Note: the PDK is modified. The flow below ran on IHP SG13G2 with a modified .lib file, in which the cells' delays, pin capacitances and power were randomly rescaled. The results are therefore not those of the original IHP SG13G2. The other PDK files (.lef, .gds, wire RC) are unchanged.

`src/rtl/lambda_line_editor.sv`:
```
// lambda_line_editor
// Line editor for the lambda-calculus console. Collects printable key codes
// into a line buffer and echoes each one. On Enter it walks the stored line
// at the clk_io pace, then reports the line class and the syntax verdict on
// the cmd status byte.
//
// Handshake: there is no backpressure. A nonzero ch_input on a clock is one
// key event and is consumed on that clock or dropped (SCAN and DONE drop all
// keys). ch_append is a 1-cycle strobe, nonzero exactly on the cycle after a
// key was stored. cmd[1] and cmd[6] are 1-cycle pulses. cmd[0] is high from
// the cycle after Enter through the DONE cycle.
module lambda_line_editor #(
  parameter int         MAX_LEN    = 64,
  parameter logic [7:0] CODE_BS    = 8'd65,
  parameter logic [7:0] CODE_ENTER = 8'd66
) (
  input  logic       clk_25mhz,
  input  logic       reset,
  input  logic       clk_io,
  input  logic [7:0] ch_input,
  output logic [5:0] ch_append,
  output logic [7:0] cmd
);

  localparam int AW = $clog2(MAX_LEN);
  localparam int LW = $clog2(MAX_LEN + 1);
  localparam logic [LW-1:0] FULL_LEN = LW'(MAX_LEN);

  // Character codes that steer the scan
  localparam logic [5:0] C_DOLLAR = 6'd53;
  localparam logic [5:0] C_LPAREN = 6'd54;
  localparam logic [5:0] C_RPAREN = 6'd55;
  localparam logic [5:0] C_EQUAL  = 6'd56;
  localparam logic [5:0] C_SPACE  = 6'd59;

  // Editor states
  localparam logic [1:0] ST_IDLE = 2'd0;
  localparam logic [1:0] ST_SCAN = 2'd1;
  localparam logic [1:0] ST_DONE = 2'd2;

  // Control and status registers
  logic [1:0]    state_q, state_d;
  logic [LW-1:0] len_q, len_d;
  logic [LW-1:0] idx_q, idx_d;
  logic          io_prev_q;
  logic [5:0]    echo_q, echo_d;
  logic          busy_q, busy_d;
  logic          done_q, done_d;
  logic          def_q, def_d;
  logic          expr_q, expr_d;
  logic          err_q, err_d;
  logic          ovf_q, ovf_d;
  logic          erase_q, erase_d;

  // Scan trackers
  logic signed [6:0] depth_q, depth_d;
  logic              neg_q, neg_d;        // depth dipped below zero
  logic              dollar_q, dollar_d;  // first character is '$'
  logic [1:0]        eq_cnt_q, eq_cnt_d;  // saturating '=' count
  logic              gap_ok_q, gap_ok_d;  // first '=' sits at index >= 2
  logic              after_ok_q, after_ok_d; // non-space seen after an '='
  logic              nonspace_q, nonspace_d; // line has a non-space char

  // Line storage
  logic [5:0] buf_q [MAX_LEN];

  logic       key_printable;
  logic       key_bs;
  logic       key_enter;
  logic       io_edge;
  logic       scan_end;
  logic [5:0] scan_ch;
  logic       wr_en;
  logic       depth_bad;
  logic       def_err;
  logic       expr_err;

  assign key_printable = (ch_input != 8'd0) && (ch_input[7:6] == 2'b00);
  assign key_bs        = (ch_input == CODE_BS);
  assign key_enter     = (ch_input == CODE_ENTER);
  assign io_edge       = clk_io & ~io_prev_q;
  assign scan_end      = (idx_q == len_q);
  assign scan_ch       = buf_q[idx_q[AW-1:0]];
  assign wr_en         = (state_q == ST_IDLE) && key_printable &&
                         (len_q < FULL_LEN);

  // Verdict terms evaluated on the finished trackers
  assign depth_bad = neg_q || (depth_q != 7'sd0);
  assign def_err   = (eq_cnt_q != 2'd1) || !gap_ok_q || !after_ok_q;
  assign expr_err  = (eq_cnt_q != 2'd0);

  // Next-state logic for the editor FSM, status flags and scan trackers
  always_comb begin
    state_d    = state_q;
    len_d      = len_q;
    idx_d      = idx_q;
    echo_d     = 6'd0;
    busy_d     = busy_q;
    done_d     = 1'b0;
    def_d      = def_q;
    expr_d     = expr_q;
    err_d      = err_q;
    ovf_d      = ovf_q;
    erase_d    = 1'b0;
    depth_d    = depth_q;
    neg_d      = neg_q;
    dollar_d   = dollar_q;
    eq_cnt_d   = eq_cnt_q;
    gap_ok_d   = gap_ok_q;
    after_ok_d = after_ok_q;
    nonspace_d = nonspace_q;

    case (state_q)
      ST_IDLE: begin
        if (key_enter) begin
          // Enter takes priority over everything else on this clock
          state_d    = ST_SCAN;
          busy_d     = 1'b1;
          def_d      = 1'b0;
          expr_d     = 1'b0;
          err_d      = 1'b0;
          ovf_d      = 1'b0;
          idx_d      = '0;
          depth_d    = 7'sd0;
          neg_d      = 1'b0;
          dollar_d   = 1'b0;
          eq_cnt_d   = 2'd0;
          gap_ok_d   = 1'b0;
          after_ok_d = 1'b0;
          nonspace_d = 1'b0;
        end else if (key_bs) begin
          if (len_q != '0) begin
            len_d   = len_q - LW'(1);
            erase_d = 1'b1;
          end
        end else if (key_printable) begin
          if (len_q < FULL_LEN) begin
            len_d  = len_q + LW'(1);
            echo_d = ch_input[5:0];
          end else begin
            ovf_d = 1'b1;
          end
        end
      end

      ST_SCAN: begin
        if (io_edge) begin
          if (scan_end) begin
            state_d = ST_DONE;
            done_d  = 1'b1;
            if (!nonspace_q) begin
              def_d  = 1'b0;
              expr_d = 1'b0;
              err_d  = depth_bad;
            end else if (dollar_q) begin
              def_d  = 1'b1;
              expr_d = 1'b0;
              err_d  = def_err || depth_bad;
            end else begin
              def_d  = 1'b0;
              expr_d = 1'b1;
              err_d  = expr_err || depth_bad;
            end
          end else begin
            idx_d = idx_q + LW'(1);
            if ((idx_q == '0) && (scan_ch == C_DOLLAR)) dollar_d = 1'b1;
            if (scan_ch != C_SPACE) nonspace_d = 1'b1;
            if ((eq_cnt_q != 2'd0) && (scan_ch != C_SPACE)) after_ok_d = 1'b1;
            case (scan_ch)
              C_LPAREN: depth_d = depth_q + 7'sd1;
              C_RPAREN: begin
                if (depth_q == 7'sd0) neg_d = 1'b1;
                depth_d = depth_q - 7'sd1;
              end
              C_EQUAL: begin
                if ((eq_cnt_q == 2'd0) && (idx_q >= LW'(2))) gap_ok_d = 1'b1;
                if (eq_cnt_q != 2'd3) eq_cnt_d = eq_cnt_q + 2'd1;
              end
              default: ;
            endcase
          end
        end
      end

      ST_DONE: begin
        state_d = ST_IDLE;
        busy_d  = 1'b0;
        len_d   = '0;
      end

      default: state_d = ST_IDLE;
    endcase
  end

  // Register update with synchronous reset
  always_ff @(posedge clk_25mhz) begin
    if (reset) begin
      state_q    <= ST_IDLE;
      len_q      <= '0;
      idx_q      <= '0;
      io_prev_q  <= 1'b0;
      echo_q     <= 6'd0;
      busy_q     <= 1'b0;
      done_q     <= 1'b0;
      def_q      <= 1'b0;
      expr_q     <= 1'b0;
      err_q      <= 1'b0;
      ovf_q      <= 1'b0;
      erase_q    <= 1'b0;
      depth_q    <= 7'sd0;
      neg_q      <= 1'b0;
      dollar_q   <= 1'b0;
      eq_cnt_q   <= 2'd0;
      gap_ok_q   <= 1'b0;
      after_ok_q <= 1'b0;
      nonspace_q <= 1'b0;
    end else begin
      state_q    <= state_d;
      len_q      <= len_d;
      idx_q      <= idx_d;
      io_prev_q  <= clk_io;
      echo_q     <= echo_d;
      busy_q     <= busy_d;
      done_q     <= done_d;
      def_q      <= def_d;
      expr_q     <= expr_d;
      err_q      <= err_d;
      ovf_q      <= ovf_d;
      erase_q    <= erase_d;
      depth_q    <= depth_d;
      neg_q      <= neg_d;
      dollar_q   <= dollar_d;
      eq_cnt_q   <= eq_cnt_d;
      gap_ok_q   <= gap_ok_d;
      after_ok_q <= after_ok_d;
      nonspace_q <= nonspace_d;
    end
  end

  // Line buffer write; contents need no reset since length gates every read
  always_ff @(posedge clk_25mhz) begin
    if (wr_en) buf_q[len_q[AW-1:0]] <= ch_input[5:0];
  end

  assign ch_append = echo_q;
  assign cmd       = {1'b0, erase_q, ovf_q, err_q, expr_q, def_q, done_q, busy_q};

endmodule

```
`config.mk`:
```
export PLATFORM = ihp-sg13g2
export DESIGN_NAME = lambda_line_editor
export DESIGN_NICKNAME = d
export VERILOG_FILES = /design/src/rtl/lambda_line_editor.sv
export SDC_FILE = /design/constraint.sdc
export NUM_CORES = 1
export LEC_CHECK = 0
export ABC_AREA = 1
export BUFFER_PORTS_ARGS = -buffer_cell sg13g2_buf_2
export CAP_MARGIN = 15
export CORE_MARGIN = 20
export CORE_UTILIZATION = 55
export DETAILED_ROUTE_END_ITERATION = 16
export LIB_FILES = /design/modified/sg13g2_stdcell_typ_1p20V_25C.lib
export PLACE_DENSITY = 0.85
export SLEW_MARGIN = 20
export SYNTH_ARGS = -nofsm -noshare
export SYNTH_HDL_FRONTEND = slang
export SYNTH_SLANG_ARGS = --single-unit
```
`constraint.sdc`:
```
create_clock -name clk_25mhz -period 2.6 [get_ports clk_25mhz]
set_input_delay 0.39 -clock clk_25mhz [delete_from_list [all_inputs] [get_ports clk_25mhz]]
set_output_delay 0.39 -clock clk_25mhz [all_outputs]
set_load 0.005 [all_outputs]
```
`ihp-sg13g2_excerpts/config.mk`:
```
# Some lines of ihp-sg13g2/config.mk
# The design's config.mk overrides what is set with ?=.
export DONT_USE_CELLS += \
sg13g2_lgcp_1 \
sg13g2_sighold \
sg13g2_slgcp_1 \
sg13g2_dfrbp_2
export IO_PLACER_V ?= Metal2
export IO_PLACER_H ?= Metal3
export MIN_ROUTING_LAYER    ?= Metal2
export MAX_ROUTING_LAYER    ?= Metal5
```
`ihp-sg13g2_excerpts/tech.lef`:
```
# Some lines of ihp-sg13g2/lef/sg13g2_tech.lef
LAYER Metal2
  TYPE ROUTING ;
  DIRECTION VERTICAL ;
  PITCH 0.48 ;
  WIDTH 0.20 ;
END Metal2
LAYER Metal3
  TYPE ROUTING ;
  DIRECTION HORIZONTAL ;
  PITCH 0.42 ;
  WIDTH 0.20 ;
END Metal3
LAYER Metal4
  TYPE ROUTING ;
  DIRECTION VERTICAL ;
  PITCH 0.48 ;
  WIDTH 0.20 ;
END Metal4
LAYER Metal5
  TYPE ROUTING ;
  DIRECTION HORIZONTAL ;
  PITCH 0.42 ;
  WIDTH 0.20 ;
END Metal5
# Some lines of ihp-sg13g2/lef/sg13g2_stdcell.lef
SITE CoreSite
  CLASS CORE ;
  SIZE 0.48 BY 3.78 ;
END CoreSite
```
`ihp-sg13g2_excerpts/setRC.tcl`:
```
# Some lines of ihp-sg13g2/setRC.tcl
# Resistance in kohm and capacitance in pF, per um of wire. Final timing uses extracted values instead.
set_layer_rc -layer Metal2 -resistance 2.53519E-03 -capacitance 1.69121E-04
set_layer_rc -layer Metal3 -resistance 1.54329E-03 -capacitance 1.82832E-04
set_layer_rc -layer Metal4 -resistance 6.31424E-04 -capacitance 1.66454E-04
set_layer_rc -layer Metal5 -resistance 6.84051E-04 -capacitance 8.57431E-05
set_wire_rc -signal -resistance 2.07259E-03 -capacitance 1.73072E-04
set_wire_rc -clock -resistance 2.48603E-03 -capacitance 1.44812E-04
```
`ihp-sg13g2_excerpts/modified/cells.lib`:
```
/* modified .lib: these are not the original PDK's values */
/* Excerpt of the modified library that the flow read. It holds, for a selection of cell families,
   the type with the most instances after synthesis of the first run. It also covers part of the
   worst setup path after synthesis of the first run. Some of that path's arcs have their delay
   table, with only the index points near the path's slews and loads. The other tables are samples,
   cut to their first index points. Other cells, attributes and tables are omitted. */
/* /design/modified/sg13g2_stdcell_typ_1p20V_25C.lib (modified) */
library (sg13g2_stdcell_typ_1p20V_25C) {
  delay_model : table_lookup;
  capacitive_load_unit (1,pf);
  leakage_power_unit : "1pW";
  time_unit : "1ns";
  voltage_unit : "1V";
  nom_voltage : 1.2;
  power_lut_template (POWER_7x7ds1) {
    variable_1 : input_transition_time;
    variable_2 : total_output_net_capacitance;
  }
  lu_table_template (TIMING_DELAY_7x7ds1) {
    variable_1 : input_net_transition;
    variable_2 : total_output_net_capacitance;
  }
  power_lut_template (passive_POWER_7x1ds1) {
    variable_1 : input_transition_time;
  }
  cell (sg13g2_a21oi_1) {
    area : 9.072;
    cell_leakage_power : 95.0159;
    pin (Y) {
      direction : "output";
      function : "!((A1*A2)+B1)";
      timing () {
        related_pin : "A1";
        timing_sense : negative_unate;
        timing_type : combinational;
        cell_rise (TIMING_DELAY_7x7ds1) {
          index_1 ("0.0186, 0.0966, 0.174");
          index_2 ("0.001, 0.0234");
          values ( \
            "0.0530085, 0.201934", \
            "0.082092, 0.238613", \
            "0.0980124, 0.269451" \
          );
        }
      }
    }
    pin (A1) {
      direction : "input";
      capacitance : 0.00253169;
    }
    pin (A2) {
      direction : "input";
      capacitance : 0.00256157;
    }
    pin (B1) {
      direction : "input";
      capacitance : 0.00241776;
    }
  }
  cell (sg13g2_and3_1) {
    area : 12.7008;
    cell_leakage_power : 136.396;
    pin (X) {
      direction : "output";
      function : "(A*B*C)";
      timing () {
        related_pin : "A";
        timing_sense : positive_unate;
        timing_type : combinational;
        cell_rise (TIMING_DELAY_7x7ds1) {
          index_1 ("0.0186, 0.0966, 0.174");
          index_2 ("0.001, 0.0234");
          values ( \
            "0.0916984, 0.168818", \
            "0.124134, 0.201774", \
            "0.147746, 0.226952" \
          );
        }
      }
    }
    pin (A) {
      direction : "input";
      capacitance : 0.00289072;
    }
    pin (B) {
      direction : "input";
      capacitance : 0.00286643;
    }
    pin (C) {
      direction : "input";
      capacitance : 0.00287563;
    }
  }
  cell (sg13g2_buf_1) {
    area : 7.2576;
    cell_leakage_power : 200.777;
    pin (X) {
      direction : "output";
      function : "A";
    }
    pin (A) {
      direction : "input";
      capacitance : 0.00239919;
    }
  }
  cell (sg13g2_buf_8) {
    area : 23.5872;
    pin (X) {
      direction : "output";
      function : "A";
      timing () {
        related_pin : "A";
        timing_sense : positive_unate;
        timing_type : combinational;
        cell_fall (TIMING_DELAY_7x7ds1) {
          index_1 ("0.0186, 0.0966");
          index_2 ("0.001, 0.1872, 0.312");
          values ( \
            "0.0680841, 0.138871, 0.177446", \
            "0.108214, 0.180307, 0.218947" \
          );
        }
      }
    }
    pin (A) {
      direction : "input";
      capacitance : 0.00907973;
    }
  }
  cell (sg13g2_dfrbpq_1) {
    area : 48.9888;
    cell_leakage_power : 673.881;
    pin (Q) {
      direction : "output";
      function : "IQ";
      timing () {
        related_pin : "CLK";
        timing_sense : non_unate;
        timing_type : rising_edge;
        cell_rise (TIMING_DELAY_7x7ds1) {
          index_1 ("0.0186, 0.0966");
          index_2 ("0.001, 0.0234");
          values ( \
            "0.214147, 0.303532", \
            "0.26562, 0.355792" \
          );
        }
      }
    }
    pin (CLK) {
      direction : "input";
      capacitance : 0.00238192;
      internal_power () {
        rise_power (passive_POWER_7x1ds1) {
          index_1 ("0.0186, 0.0966");
          values ( \
            "0.0100526, 0.00970106" \
          );
        }
      }
    }
    pin (D) {
      direction : "input";
      capacitance : 0.00122087;
    }
    pin (RESET_B) {
      direction : "input";
      capacitance : 0.00437453;
    }
    ff (IQ,IQN) {
      clear : "RESET_B'";
      clocked_on : "CLK";
      next_state : "D";
    }
  }
  cell (sg13g2_inv_1) {
    area : 5.4432;
    cell_leakage_power : 63.6332;
    pin (Y) {
      direction : "output";
      function : "!(A)";
    }
    pin (A) {
      direction : "input";
      capacitance : 0.00235131;
    }
  }
  cell (sg13g2_inv_2) {
    area : 7.2576;
    pin (Y) {
      direction : "output";
      function : "!(A)";
      timing () {
        related_pin : "A";
        timing_sense : negative_unate;
        timing_type : combinational;
        cell_rise (TIMING_DELAY_7x7ds1) {
          index_1 ("0.0186, 0.0966");
          index_2 ("0.001, 0.0468, 0.078");
          values ( \
            "0.0244981, 0.115494, 0.174742", \
            "0.046119, 0.173601, 0.235225" \
          );
        }
      }
    }
    pin (A) {
      direction : "input";
      capacitance : 0.0046534;
    }
  }
  cell (sg13g2_mux2_1) {
    area : 18.144;
    cell_leakage_power : 229.095;
    pin (X) {
      direction : "output";
      function : "(!S*A0)+(S*A1)";
      timing () {
        related_pin : "A0";
        timing_sense : positive_unate;
        timing_type : combinational;
        cell_rise (TIMING_DELAY_7x7ds1) {
          index_1 ("0.0186, 0.0966");
          index_2 ("0.001, 0.0234");
          values ( \
            "0.107312, 0.203237", \
            "0.155551, 0.251927" \
          );
        }
      }
      internal_power () {
        related_pin : "S";
        rise_power (POWER_7x7ds1) {
          index_1 ("0.0186, 0.0966, 0.174");
          index_2 ("0.001, 0.0234, 0.039");
          values ( \
            "0.00499222, 0.00520155, 0.00521668", \
            "0.00494199, 0.0051407, 0.00517282", \
            "0.00492483, 0.0050846, 0.00511848" \
          );
        }
      }
    }
    pin (A0) {
      direction : "input";
      capacitance : 0.00266933;
    }
    pin (A1) {
      direction : "input";
      capacitance : 0.00276923;
    }
    pin (S) {
      direction : "input";
      capacitance : 0.0048483;
    }
  }
  cell (sg13g2_nand2_1) {
    area : 7.2576;
    cell_leakage_power : 81.2456;
    pin (Y) {
      direction : "output";
      function : "!(A*B)";
    }
    pin (A) {
      direction : "input";
      capacitance : 0.00314566;
    }
    pin (B) {
      direction : "input";
      capacitance : 0.00324615;
    }
  }
  cell (sg13g2_nand2_2) {
    area : 10.8864;
    pin (Y) {
      direction : "output";
      function : "!(A*B)";
      timing () {
        related_pin : "A";
        timing_sense : negative_unate;
        timing_type : combinational;
        cell_fall (TIMING_DELAY_7x7ds1) {
          index_1 ("0.0186, 0.0966");
          index_2 ("0.001, 0.0468, 0.078");
          values ( \
            "0.0308125, 0.142621, 0.216433", \
            "0.0540173, 0.188572, 0.263282" \
          );
        }
      }
    }
    pin (A) {
      direction : "input";
      capacitance : 0.00609487;
    }
    pin (B) {
      direction : "input";
      capacitance : 0.00622731;
    }
  }
  cell (sg13g2_nor2_1) {
    area : 7.2576;
    cell_leakage_power : 117.751;
    pin (Y) {
      direction : "output";
      function : "!(A+B)";
      timing () {
        related_pin : "B";
        timing_sense : negative_unate;
        timing_type : combinational;
        cell_fall (TIMING_DELAY_7x7ds1) {
          index_1 ("0.0186, 0.0966");
          index_2 ("0.001, 0.0234");
          values ( \
            "0.0293979, 0.0988124", \
            "0.0578833, 0.160507" \
          );
        }
      }
    }
    pin (A) {
      direction : "input";
      capacitance : 0.00264539;
    }
    pin (B) {
      direction : "input";
      capacitance : 0.00253958;
    }
  }
  cell (sg13g2_nor2_2) {
    area : 10.8864;
    pin (Y) {
      direction : "output";
      function : "!(A+B)";
      timing () {
        related_pin : "B";
        timing_sense : negative_unate;
        timing_type : combinational;
        cell_rise (TIMING_DELAY_7x7ds1) {
          index_1 ("0.0186, 0.0966");
          index_2 ("0.001, 0.0234");
          values ( \
            "0.0416216, 0.133085", \
            "0.0691238, 0.178544" \
          );
        }
      }
    }
    pin (A) {
      direction : "input";
      capacitance : 0.00504889;
    }
    pin (B) {
      direction : "input";
      capacitance : 0.00487576;
    }
  }
  cell (sg13g2_o21ai_1) {
    area : 9.072;
    cell_leakage_power : 134.238;
    pin (Y) {
      direction : "output";
      function : "!((A1+A2)*B1)";
      timing () {
        related_pin : "A2";
        timing_sense : negative_unate;
        timing_type : combinational;
        cell_fall (TIMING_DELAY_7x7ds1) {
          index_1 ("0.0186, 0.0966");
          index_2 ("0.001, 0.0234");
          values ( \
            "0.0314579, 0.106938", \
            "0.0500525, 0.134993" \
          );
        }
      }
      internal_power () {
        related_pin : "B1";
        rise_power (POWER_7x7ds1) {
          index_1 ("0.0186, 0.0966, 0.174");
          index_2 ("0.001, 0.0234");
          values ( \
            "0.0012946, 0.00168719", \
            "0.00117737, 0.00150676", \
            "0.00129071, 0.00139619" \
          );
        }
      }
    }
    pin (A1) {
      direction : "input";
      capacitance : 0.00377614;
    }
    pin (A2) {
      direction : "input";
      capacitance : 0.00374147;
    }
    pin (B1) {
      direction : "input";
      capacitance : 0.00359479;
    }
  }
  cell (sg13g2_or2_1) {
    area : 9.072;
    cell_leakage_power : 211.407;
    pin (X) {
      direction : "output";
      function : "(A+B)";
      timing () {
        related_pin : "A";
        timing_sense : positive_unate;
        timing_type : combinational;
        cell_rise (TIMING_DELAY_7x7ds1) {
          index_1 ("0.0186, 0.0966");
          index_2 ("0.001, 0.0234");
          values ( \
            "0.0529847, 0.115001", \
            "0.0879186, 0.150426" \
          );
        }
      }
    }
    pin (A) {
      direction : "input";
      capacitance : 0.00251812;
    }
    pin (B) {
      direction : "input";
      capacitance : 0.00234306;
    }
  }
  cell (sg13g2_tiehi) {
    area : 7.2576;
    cell_leakage_power : 98.7124;
    pin (L_HI) {
      direction : "output";
      function : "1";
    }
  }
  cell (sg13g2_xnor2_1) {
    area : 14.5152;
    cell_leakage_power : 280.464;
    pin (Y) {
      direction : "output";
      function : "!(A^B)";
      timing () {
        related_pin : "A";
        timing_sense : non_unate;
        timing_type : combinational;
        cell_rise (TIMING_DELAY_7x7ds1) {
          index_1 ("0.0186, 0.0966");
          index_2 ("0.001, 0.0234");
          values ( \
            "0.0603797, 0.206921", \
            "0.090951, 0.242627" \
          );
        }
      }
    }
    pin (A) {
      direction : "input";
      capacitance : 0.00640884;
    }
    pin (B) {
      direction : "input";
      capacitance : 0.00580067;
    }
  }
}
```
Results with the modified .lib:
== Word level (Yosys, flattened, before mapping) ==
Memory sizes are Yosys's and may differ from the RTL's. A register that Yosys moved wholly into a read port is not among the register bits.
Cells that the tools add are included.

* Register bits after elaboration: 44
* RAM bits: 384
* Input bits: 11
* Logic and storage cells: 182
* Memories kept: 1

* Add/subtract/negate cells: 6
* Order comparisons: 2
* Equal/unequal tests: 31
* Multiplexer cells: 74
* Bitwise gates (word level): 8
* Reduce and logical (&&, ||, !) cells: 41

{| class="wikitable"
|+ Memory list
! memory !! depth !! width !! rd ports !! clocked after Yosys merged registers in !! wr ports !! line !! RTL
|-
| buf_q || 64 || 6 || 1 || 1 || 1 || 65 || <nowiki>logic [5:0] buf_q [MAX_LEN];</nowiki>
|}

{| class="wikitable"
|+ Operators by type and width
! operator !! count
|-
| $mux W7 || 10
|-
| $pmux W7 S2 || 4
|-
| $mux W1 || 39
|-
| $ne A2 B2 Y1 const B || 15
|-
| $reduce_and A5 Y1 || 5
|-
| $eq A6 B6 Y1 const B || 4
|-
| $pmux W1 S2 || 9
|-
| $reduce_and A6 Y1 || 3
|-
| $eq A8 B7 Y1 const B || 2
|-
| $mux W2 || 8
|-
| $add A7 B1 Y7 const B || 2
|-
| $logic_not A7 Y1 || 2
|-
| $reduce_bool A7 Y1 || 2
|-
| $mux W6 || 2
|-
| $reduce_and A4 Y1 || 3
|-
| $pmux W2 S2 || 2
|-
| $reduce_bool A2 Y1 || 4
|-
| $reduce_bool A8 Y1 || 1
|-
| $add A7 B2 Y7 const B || 1
|-
| $eq A7 B7 Y1 || 1
|-
| $ge A7 B2 Y1 const B || 1
|-
| $lt A7 B7 Y1 const B || 1
|-
| $not A1 Y1 || 7
|-
| $sub A7 B1 Y7 const B || 1
|-
| other kinds (18) || 33
|}

== Longest topological paths before layout ==
Gate-level depths: netlist of the first run.

* Depth in word-level cells: 9
* Depth in mapped cells: 26
* Mapped depth without buffers: 23

== Worst setup path after synthesis of the first run ==
Ideal clock, no wire load.

* Path type: register -> register
* Start point: register (tool-made name)
* End point: register depth_q[6]
* Arrival: 2.180 ns
* Required time: 2.433 ns
* Path slack: 0.254 ns
* Stages on the path, launching flop included: 27
* Buffers on the path: 6
* Period minus slack after synthesis: 2.346 ns
* Cell sequence: dfrbpq_1 > buf_16 > inv_8 > buf_16 > buf_16 > buf_8 > o21ai_1 > o21ai_1 > o21ai_1 > nor2_1 > o21ai_1 > nand3_1 > o21ai_1 > buf_2 > nand2_2 > nor2_2 > buf_8 > nor2_2 > inv_2 > nand2_2 > inv_4 > nand3_1 > o21ai_1 > inv_2 > o21ai_1 > nand2_2 > nor2_2

{| class="wikitable"
|+ RTL lines
! element !! line !! RTL
|-
| to (signal assigned) || 230 || <nowiki>depth_q <= depth_d;</nowiki>
|-
| to (decl) || 56 || <nowiki>logic signed [6:0] depth_q, depth_d;</nowiki>
|}

== Use of the excerpt's cells after synthesis of the first run ==
{| class="wikitable"
|+ Cells by type
! cell !! count !! area of all instances (um^2)
|-
| dfrbpq_1 || 434 || 21261.1
|-
| o21ai_1 || 430 || 3901.0
|-
| nand2_1 || 314 || 2278.9
|-
| inv_1 || 249 || 1355.4
|-
| nor2_1 || 192 || 1393.5
|-
| mux2_1 || 186 || 3374.8
|-
| a21oi_1 || 153 || 1388.0
|-
| buf_1 || 106 || 769.3
|-
| buf_8 || 32 || 754.8
|-
| xnor2_1 || 11 || 159.7
|-
| inv_2 || 9 || 65.3
|-
| nor2_2 || 6 || 65.3
|-
| and3_1 || 5 || 63.5
|-
| nand2_2 || 5 || 54.4
|-
| or2_1 || 2 || 18.1
|-
| tiehi || 1 || 7.3
|-
| types not in the excerpt (20) || 279 || 3013.6
|-
| all cells || 2414 || 39923.9
|}

== Cell delays on the worst setup path before layout of the first run ==
Ideal clock, no wire load.

* Path type: register -> register
* Clock arrival at the launching flip-flop: 0.0000 ns

{| class="wikitable"
|+ Arcs
! cell !! arc !! transitions !! slew at the input (ns) !! load capacitance (pF) !! arc delay (ns) !! arrival at the output (ns)
|-
| dfrbpq_1 || CLK->Q || rise->rise || 0.0000 || 0.0184 || 0.2711 || 0.2711
|-
| buf_16 || A->X || rise->rise || 0.1149 || 0.0677 || 0.1219 || 0.3930
|-
| inv_8 || A->Y || rise->fall || 0.0376 || 0.0178 || 0.0347 || 0.4277
|-
| buf_16 || A->X || fall->fall || 0.0225 || 0.0673 || 0.0829 || 0.5106
|-
| buf_16 || A->X || fall->fall || 0.0308 || 0.0623 || 0.0863 || 0.5969
|-
| buf_8 || A->X || fall->fall || 0.0301 || 0.0327 || 0.0861 || 0.6830
|-
| o21ai_1 || A1->Y || fall->rise || 0.0303 || 0.0040 || 0.0735 || 0.7565
|-
| o21ai_1 || A2->Y || rise->fall || 0.0630 || 0.0037 || 0.0517 || 0.8082
|-
| o21ai_1 || A1->Y || fall->rise || 0.0376 || 0.0026 || 0.0681 || 0.8762
|-
| nor2_1 || B->Y || rise->fall || 0.0537 || 0.0037 || 0.0523 || 0.9285
|-
| o21ai_1 || A1->Y || fall->rise || 0.0474 || 0.0032 || 0.0742 || 1.0027
|-
| nand3_1 || A->Y || rise->fall || 0.0563 || 0.0035 || 0.0800 || 1.0827
|-
| [3 not listed] || - || - || - || - || - || -
|-
| nor2_2 || A->Y || fall->rise || 0.0820 || 0.0092 || 0.1141 || 1.4253
|-
| buf_8 || A->X || rise->rise || 0.0886 || 0.0407 || 0.1140 || 1.5393
|-
| nor2_2 || B->Y || rise->fall || 0.0394 || 0.0082 || 0.0476 || 1.5870
|-
| inv_2 || A->Y || fall->rise || 0.0368 || 0.0062 || 0.0408 || 1.6278
|-
| nand2_2 || A->Y || rise->fall || 0.0324 || 0.0121 || 0.0631 || 1.6909
|-
| inv_4 || A->Y || fall->rise || 0.0573 || 0.0095 || 0.0430 || 1.7338
|-
| nand3_1 || A->Y || rise->fall || 0.0334 || 0.0070 || 0.0955 || 1.8294
|-
| o21ai_1 || A2->Y || fall->rise || 0.0939 || 0.0047 || 0.0914 || 1.9207
|-
| inv_2 || A->Y || rise->fall || 0.0742 || 0.0087 || 0.0574 || 1.9781
|-
| o21ai_1 || A1->Y || fall->rise || 0.0397 || 0.0062 || 0.0889 || 2.0671
|-
| nand2_2 || A->Y || rise->fall || 0.0812 || 0.0048 || 0.0601 || 2.1271
|-
| nor2_2 || B->Y || fall->rise || 0.0467 || 0.0012 || 0.0525 || 2.1796
|}

* Arrival: 2.1796 ns
* Required time: 2.4331 ns
* Path slack: 0.2535 ns

Results with the modified .lib:
==> results of run 1 <==
-- worst paths after layout --
path                     from           to  cells past startpoint
setup / recovery         flop   depth_q[4]                     26
hold / removal         clk_io    io_prev_q                      2
setup reg to reg         flop   depth_q[4]                     26
hold reg to reg   buf_q[0][2]  buf_q[0][2]                      2
-- logic make-up after synthesis --
family,synth area share
muxes,0.0845
and+or+nand+nor,0.136
other,0.000364
DFF,0.533
buffers and inverters,0.105
xor gates and xnor gates,0.00545
AOI/OAI and AO/OA,0.136
-- metrics by stage --
step / power (uW) / instance area [um2] / hold WS, ps / utilization
after global placement: 8590 / 43700 / 353 / 0.614
after detailed placement: 8610 / 43700 / 358 / 0.614
after CTS: 12600 / 47000 / 150 / 0.661
after floorplan: 8470 / 43100 / 341 / -
after global routing: 12900 / 47100 / 144 / 0.662
final: 12600 / 47100 / 193 / 0.662
-- timing repair --
| action | CTS | global route |
|---|---|---|
| hold endpoints to repair | 0 | 0 |
| endpoints found under the setup margin | 8 | 36 |
| resized for setup | 58 | 18 |
| setup buffers | 13 | 8 |
| pin swaps | 19 | 9 |
-- cells in the final DEF (no fill, tap or decap), drive strengths merged, types with 5 or more instances in the layout --
cell,count
nor4,7
and2,5
nor2,198
dfrbpq,434
tiehi,434
nand4,8
a21oi,154
nand3,96
inv,262
nor3,25
o21ai,430
xnor2,11
buf,435
and3,5
mux2,186
nand2b,10
nor2b,11
nand2,319
a21o,6
-- sequential cells by signal, indices dropped and copies added, names as in the netlist, 2 cells and up, named ones only --
signal	count
idx_q	7
depth_q	7
state_q	2
buf_q	384
ch_append	6
len_q	7
eq_cnt_q	2
-- final cells by class --
cell class / instances / area (um2)
tie cells: 435 / 3160
inverters: 262 / 1490
repair buffers: 369 / 3790
fillers: 3207 / 24000
clock buffers: 66 / 2800
multi-input cells: 1485 / 14600
flip-flops and latches: 434 / 21300
-- critical path: stages (launching register included) --
cell and delay (ps):
dfrbpq_2 280, buf_8 110, buf_16 90, buf_16 80, buf_16 80, buf_16 80
nand2_2 40, nand2_2 60, o21ai_1 120, nor2_2 90, o21ai_1 120, nand3_1 150
nand2_2 90, o21ai_1 70, nor2_2 100, nand2_2 130, nor2_2 220, nor2_2 100
inv_2 60, nand2_2 70, inv_4 40, nand3_1 150, buf_1 120, o21ai_1 50
xnor2_1 130, nand2_1 90, a21oi_2 80
-- report_power, final --
part / switching, uW / internal [uW]
Combinational: 319 / 95.7
Clock: 1840 / 2180
Sequential: 53.8 / 8110
Total: 2210 / 10400
-- routing by layer --
layer | track usage | vias to the layer above | share of wire
Metal5 | 0 | - | 0.0014
Metal3 | 0.169 | 1013 | 0.42
Metal2 | 0.282 | 8486 | 0.50
Metal4 | 0.00778 | 21 | 0.082
Metal1 | - | 9071 | -
==> results.json, run 1 <==
{
  "dpl.hpwl_mm": 59.6,
  "post-route-worst-setup-slack_ps": -376,
  "rows": 70,
  "yosysWarnings": 1,
  "path_clk_slew_ps": 30,
  "portBuffers": 23,
  "drt_iter0_drc": 1270,
  "nets": 3062,
  "taps": 0,
  "status": "finished, violations left",
  "postCtsHoldBufs": 0,
  "start_util": 0.561,
  "layout-drive-gt1-share": 0.0852,
  "required_ps": 2810,
  "clock_latency_ps": 390,
  "first_global_vias": 18200,
  "ant_nets": 0,
  "fin_tns_setup_ps": -1700,
  "grt_overflow": 0,
  "cts_buffers": 64,
  "powerDensity_nw_per_um2": 268,
  "routed_via_density": 6.09,
  "synth_cell_types": 36,
  "cp.arrival_ps": 3190,
  "cellLeakagePower_uw": 2.93,
  "rsz0062_at_grt": "yes",
  "period_needed_ps": 2980,
  "fmax_ghz": 0.336,
  "wl_metal3_mm": 34.5,
  "yosys.cell_count.top_type": "dfrbpq_1",
  "core_um2": 71100,
  "hold_viol_final": 0,
  "io_pins": 25,
  "ys.flop_type": "dfrbpq_1",
  "cts_sinks": 434,
  "wl_per_cell_um": 27.1,
  "drc": 0,
  "endpoint_kind": "flop",
  "synth_seq_cells": 434,
  "cts_tree": "built",
  "max-cap-violations": 0,
  "synth_commonest_cells": "dfrbpq_1 (434), o21ai_1 (430), nand2_1 (314)",
  "reg2reg_slack_ps": -380,
  "synthTopCellsByArea": "dfrbpq_1 (53%), o21ai_1 (9.8%), mux2_1 (8.5%), nand2_1 (5.7%), nor2_1 (3.5%)",
  "max_slew.worst_pin.slew_ps": 488,
  "hp-class": "in -> reg",
  "violations": "setup timing",
  "yosysTopAreaCell": "dfrbpq_1",
  "slew_viol_final": 0,
  "skew_ps": 9.29,
  "wl_metal4_mm": 6.82,
  "routed_wl_mm": 82.8,
  "ys_seq_area_frac": 0.533,
  "setup_violations": 6,
  "fp.dieW_um": 309,
  "synth_cells": 2414,
  "firstDrtPassIters": 5,
  "dp_slack_ps": -406,
  "die_area_um2": 95700,
  "clk_path_buf_depth": 3,
  "cts_htree_levels": 3,
  "synth_top_area_share": 0.533,
  "syn_area_um2": 39900,
  "antenna_cells": 0,
  "grt_max_degree": 9,
  "stdcell_count": 3051,
  "slew_headroom": 0.806,
  "crit_type": "reg -> reg",
  "die_h_um": 309,
  "grt_pass1_wl_mm": 127,
  "numPlacedInstances": 2970,
  "critPathLaunchType": "flop",
  "avgSynthCellArea_um2": 16.5,
  "ir_drop_v": 0.0126,
  "grt_antenna_before_repair": 0,
  "fin_crit_sh": 1.14,
  "place.gp.congestion": 0.499,
  "path_max_fanout": 7,
  "drv_fanout": 0,
  "vias": 18600,
  "grt_usage": 0.112,
  "cts_root_buffer": "buf_8",
  "wl_metal2_mm": 41.4,
  "syn_to_final_growth_pct": 18.0
}
Power figures use the tool's default switching activity.
==> run 2: changes to the inputs <==
Settings changed: ABC_AREA 1 to unset.
Results with the modified .lib:
==> run 2 against run 1 <==
  * The flow still finishes with violations (setup timing)
  * Routed wire length fell by 13%
  * Clock skew rose by 2.9 ps
  * Critical path depth fell by 12
  * Sequential share of layout area rose by 1.9 points
  * Utilization fell by 0.61 points
  * Via count fell by 25%
  * First-iteration DRC count fell by 31%
  * Highest routed layer unchanged
  * Clock power barely moved
==> results.json, run 2 <==
{
  "path_max_fanout": 6,
  "dr.max_layer_used": "Metal5",
  "dpl.hpwl_mm": 53.0,
  "reg2reg_slack_ps": -250,
  "largest_register_ffs": 384,
  "synth_cells": 1694,
  "cellLeakagePower_uw": 2.89,
  "ys.flop_type": "dfrbpq_1",
  "firstDrtPassIters": 5,
  "period_needed_ps": 2850,
  "syn_to_final_growth_pct": 17.3,
  "post-route-worst-setup-slack_ps": -250,
  "grt_max_degree": 9,
  "final_area_um2": 45200,
  "layout_commonest_cell": "tiehi",
  "internal-power_uw": 10700,
  "wl_per_cell_um": 31.9,
  "grt_antenna_before_repair": 0,
  "power_switching_uw": 2160,
  "die_h_um": 305,
  "cts_root_buffer": "buf_8",
  "synth_seq_cells": 434,
  "io_pins": 25,
  "final_cell_mix": "tiehi (434), dfrbpq_1 (431), mux2_1 (429)",
  "drt_iter0_drc": 875,
  "wl_metal4_mm": 3.18,
  "core_um2": 68900,
  "drv_fanout": 0,
  "ant_nets": 0,
  "wl_metal3_mm": 30.3,
  "vias": 14000,
  "critPathLaunchType": "flop",
  "taps": 0,
  "ir_drop_v": 0.00486,
  "synth_cell_types": 37,
  "status": "finished, violations left",
  "seq_power_share": 0.657,
  "numPlacedInstances": 2171,
  "yosysWarnings": 1,
  "nets": 2262,
  "final_util": 0.656,
  "routed_via_density": 6.23,
  "max-cap-violations": 0,
  "slew_viol_final": 0,
  "first_global_vias": 14700,
  "setup_violations": 10,
  "synthTopCellsByArea": "dfrbpq_1 (55%), mux2_1 (20%), mux4_1 (5.9%), buf_1 (3.0%), nand2_1 (1.8%)",
  "avgSynthCellArea_um2": 22.7,
  "switching_share": 0.168,
  "layout-drive-gt1-share": 0.0902,
  "reg2regPathDepth": 14,
  "clockPowerShare": 0.312,
  "routed_wl_mm": 71.8,
  "rr_endpoint": "depth_q[4]",
  "syn_area_um2": 38500,
  "grt_pass1_wl_mm": 108,
  "drc": 0,
  "cts_sinks": 434,
  "yosys.cell_count.top_type": "dfrbpq_1",
  "comb_power_share": 0.032,
  "endpoint_kind": "flop",
  "synth_commonest_cells": "dfrbpq_1 (434), mux2_1 (429), buf_1 (161)",
  "path_clk_slew_ps": 30,
  "placed_cell_area_um2": 42000,
  "cts_tree": "built",
  "clock_latency_ps": 390,
  "synth_top_area_share": 0.552,
  "fin_crit_sh": 1.10,
  "grt_overflow": 0,
  "rows": 69,
  "violations": "setup timing",
  "fmax_ghz": 0.351,
  "grt_usage": 0.0990,
  "portBuffers": 23,
  "ys_seq_area_frac": 0.552,
  "slew_headroom": 0.828,
  "clk_path_buf_depth": 3,
  "required_ps": 2820,
  "die_area_um2": 92800,
  "hp-class": "in -> reg",
  "powerDensity_nw_per_um2": 284,
  "fill_cells": 2972,
  "rsz0062_at_grt": "yes",
  "cp.arrival_ps": 3080,
  "fp.dieW_um": 305,
  "skew_ps": 12.2,
  "wl_metal2_mm": 38.2,
  "antenna_cells": 0,
  "hold_viol_final": 0,
  "max_slew.worst_pin.slew_ps": 431,
  "place.gp.congestion": 0.513,
  "timing.hold.ws_ps": 204,
  "yosysTopAreaCell": "dfrbpq_1",
  "hold_depth": 2,
  "crit_type": "reg -> reg",
  "start_util": 0.559,
  "stdcell_count": 2251,
  "cts_htree_levels": 3,
  "postCtsHoldBufs": 0,
  "min_from": "clk_io",
  "whs_endpoint": "io_prev_q",
  "cts_buffers": 64
}
[run 2: area by class of cell]
cell class                      instances  area, um2  area share
Tie cell                              435       3160      0.0699
Sequential cell                       434      21300       0.471
Multi-Input combinational cell       1012      15000       0.331
Clock buffer                           66       2800      0.0619
Timing Repair Buffer                  279       2830      0.0627
Inverter                               25        147     0.00325
[run 2: kinds of logic (layout without fill, tap and decap cells)]
kind of cell              after synthesis  after routing  share of synthesized area
AOI/OAI and AO/OA                     100            100                     0.0261
xor gates and xnor gates               15             15                    0.00565
buffers and inverters                 246            370                     0.0610
DFF                                   434            434                      0.552
muxes                                 489            489                      0.261
other                                   2            435                   0.000377
and+or+nand+nor                       408            408                     0.0933
[run 2: metrics by stage]
stage	setup WS (ps)	power [uW]	setup TNS (ps)
after floorplan	110	8740	0
after detailed placement	-321	8870	-2190
final	-250	12800	-1550
after global placement	-266	8860	-1560
after global routing	-402	13100	-3310
after CTS	-235	12800	-1220
[run 2: layer usage]
layer | vias to the layer above | global-route usage
Metal1 | 6993 | -
Metal2 | 6569 | 0.249
Metal3 | 465 | 0.153
Metal4 | 2 | 0.00426
Metal5 | - | 0
[run 2: critical path, stage by stage (launching register included)]
cell,delay [ps]
dfrbpq_2,290
buf_8,120
buf_16,90
mux4_1,340
mux4_1,290
nor2_2,50
a221oi_1,180
nor2_2,120
nor4_2,200
buf_2,130
nand4_1,160
buf_4,160
mux2_1,210
mux2_1,230
a21o_1,120
[run 2: repair_timing]
action	in CTS	in global routing
gates cloned	0	0
setup buffers	6	9
pin swaps	6	17
gates resized for setup	18	29
setup endpoints to repair	11	14
hold endpoints to repair	0	0
[run 2: how the worst max path moves through the flow]
| stage | startpoint | endpoint | cells after the start |
|---|---|---|---|
| after floorplan | flop | depth_q[5] | 13 |
| after global placement | flop | depth_q[4] | 11 |
| after detailed placement | flop | depth_q[4] | 11 |
| after CTS | flop | depth_q[4] | 12 |
| after global routing | flop | depth_q[4] | 14 |
| final | flop | depth_q[4] | 14 |
[run 2: power groups by stage]
stage	Sequential, uW	Combinational, uW	Clock (uW)
after global placement	8500	355	0
final	8440	407	4010
after global routing	8440	455	4230
after floorplan	8480	255	0
after detailed placement	8510	366	0
after CTS	8440	378	4020
==> run 3: changes to the inputs <==
Settings changed: ABC_AREA set to 1, REMOVE_ABC_BUFFERS set to 1.
Results with the modified .lib:
==> run 3 against run 2 <==
  * The run still ends with setup timing unresolved
  * Die area up 3.2%
  * Global-route usage up 1.5 points
  * Via count up 34%
  * Non-clock buffer count up 101
  * First-iteration DRC count up 55%
  * Maximum frequency up 1.7%
  * Flip-flop and latch count unchanged
  * Worst setup slack better by 49 ps
  * Hold slack worse by 30 ps
  * Total power down 1.8%
  * Largest power group unchanged
==> results.json, run 3 (same netlist as run 1, synthesis figures left out) <==
{
  "status": "finished, violations left",
  "violations": "setup timing",
  "path_clk_slew_ps": 30,
  "max-cap-violations": 0,
  "dp_slack_ps": -436,
  "start_util": 0.561,
  "fp.dieW_um": 309,
  "nets": 3073,
  "routed_via_density": 6.13,
  "fmax_ghz": 0.357,
  "grt_usage": 0.114,
  "ir_drop_v": 0.00877,
  "fill_cells": 3120,
  "stdcell_count": 3062,
  "taps": 0,
  "post-route-worst-setup-slack_ps": -202,
  "rsz0062_at_grt": "yes",
  "worst_path_max_delay_cell": "dfrbpq_2",
  "hp-class": "in -> reg",
  "rows": 70,
  "cts_buffers": 64,
  "grt_antenna_before_repair": 0,
  "die_h_um": 309,
  "timing.hold.ws_ps": 174,
  "grt_pass1_wl_mm": 129,
  "clock_latency_ps": 400,
  "layout_commonest_cell": "tiehi",
  "cts_htree_levels": 3,
  "final_cell_mix": "tiehi (434), dfrbpq_1 (431), o21ai_1 (430)",
  "place.gp.congestion": 0.483,
  "drt_iter0_drc": 1353,
  "vias": 18800,
  "period_needed_ps": 2800,
  "slew_headroom": 0.746,
  "endpoint_kind": "flop",
  "grt_overflow": 0,
  "antenna_cells": 0,
  "routed_wl_mm": 85.4,
  "clk_path_buf_depth": 3,
  "hold_viol_final": 0,
  "numPlacedInstances": 2979,
  "dpl.hpwl_mm": 61.7,
  "drv_fanout": 0,
  "crit_chain": "buf_8, buf_16, buf_8, nand2_2, o21ai_1, nor2_2, o21ai_1, nand3_1, nand2_1, o21ai_1, nor2_2, nand2_2, nor2_2, buf_8, nor2_2, inv_2, nand2_2, inv_4, nand3_1, buf_1, o21ai_1, xnor2_1, nand2_1, a21oi_2",
  "setup_violations": 4,
  "cts_sinks": 434,
  "cellLeakagePower_uw": 2.92,
  "die_area_um2": 95700,
  "largest_register_ffs": 384,
  "firstDrtPassIters": 6,
  "required_ps": 2820,
  "layout-drive-gt1-share": 0.0950,
  "core_um2": 71100,
  "io_pins": 25,
  "path_max_fanout": 8,
  "path_delay_family": "simple AND/OR/NAND/NOR gates",
  "crit_buf_inv": 7,
  "first_global_vias": 18300,
  "wl_per_cell_um": 27.9,
  "fin_crit_sh": 1.08,
  "grt_max_degree": 9,
  "powerDensity_nw_per_um2": 266,
  "portBuffers": 23,
  "skew_ps": 17.8,
  "cp.arrival_ps": 3020,
  "ant_nets": 0,
  "cts_tree": "built",
  "crit_type": "reg -> reg",
  "cts_root_buffer": "buf_8",
  "final_util": 0.667,
  "max_slew.worst_pin.slew_ps": 636,
  "syn_to_final_growth_pct": 18.8,
  "critPathLaunchType": "flop",
  "slew_viol_final": 0,
  "postCtsHoldBufs": 0,
  "drc": 0,
  "critPathMaxStageDelay_ps": 350
}
## run 3: cell types whose count changed in the layout (fill, tap and decap cells not counted), sizes merged, moves of 14 or more
| cell | previous run | this run |
|---|---|---|
| nand3 | 58 | 96 |
| nand2 | 94 | 319 |
| nor2 | 90 | 198 |
| mux2 | 429 | 186 |
| a21oi | 42 | 154 |
| nand3b | 20 | 3 |
| nor2b | 25 | 11 |
| and2 | 37 | 5 |
| mux4 | 60 | 0 |
| o21ai | 26 | 430 |
| buf | 345 | 446 |
| inv | 25 | 262 |
## run 3: final cells by class
| class | count | area (um2) | share of cell area |
|---|---|---|---|
| Sequential cell | 434 | 21300 | 0.448 |
| Multi-Input combinational cell | 1485 | 14700 | 0.309 |
| Inverter | 262 | 1510 | 0.0318 |
| Tie cell | 435 | 3160 | 0.0666 |
| Clock buffer | 66 | 2800 | 0.0590 |
| Timing Repair Buffer | 380 | 4040 | 0.0851 |
## run 3: final timing paths
path              slack, ps  cells past startpoint        start          end
hold / removal          170                      2       clk_io    io_prev_q
setup reg to reg       -200                     24         flop   depth_q[4]
hold reg to reg         370                      2  buf_q[0][1]  buf_q[0][1]
setup / recovery       -200                     24         flop   depth_q[4]
## run 3: what timing repair did
action / in CTS / in global routing
pin swaps: 18 / 45
resized for setup: 43 / 84
endpoints found under the setup margin: 9 / 14
setup buffers: 10 / 13
## run 3: layer usage
metal   wire length, um  vias to the layer above  GRT usage  share of wire
Metal1                -                     9073          -              -
Metal2            42300                     8689      0.284           0.50
Metal3            36100                      987      0.174           0.42
Metal4             6740                       23    0.00823          0.079
Metal5              192                        -    0.00112         0.0022
## run 3: metrics by stage
stage	setup TNS [ps]	total power, uW	area, um2
floorplan	-33950	8420	40400
global placement	-1110	8600	43700
detailed placement	-2770	8610	43700
CTS	-311	12600	46800
global route	-1570	12900	47400
finish	-543	12600	47400
## run 3: power breakdown
group	switching [uW]	internal (uW)
Combinational	320	102
Sequential	51.4	8110
Clock	1850	2180
Total	2220	10400
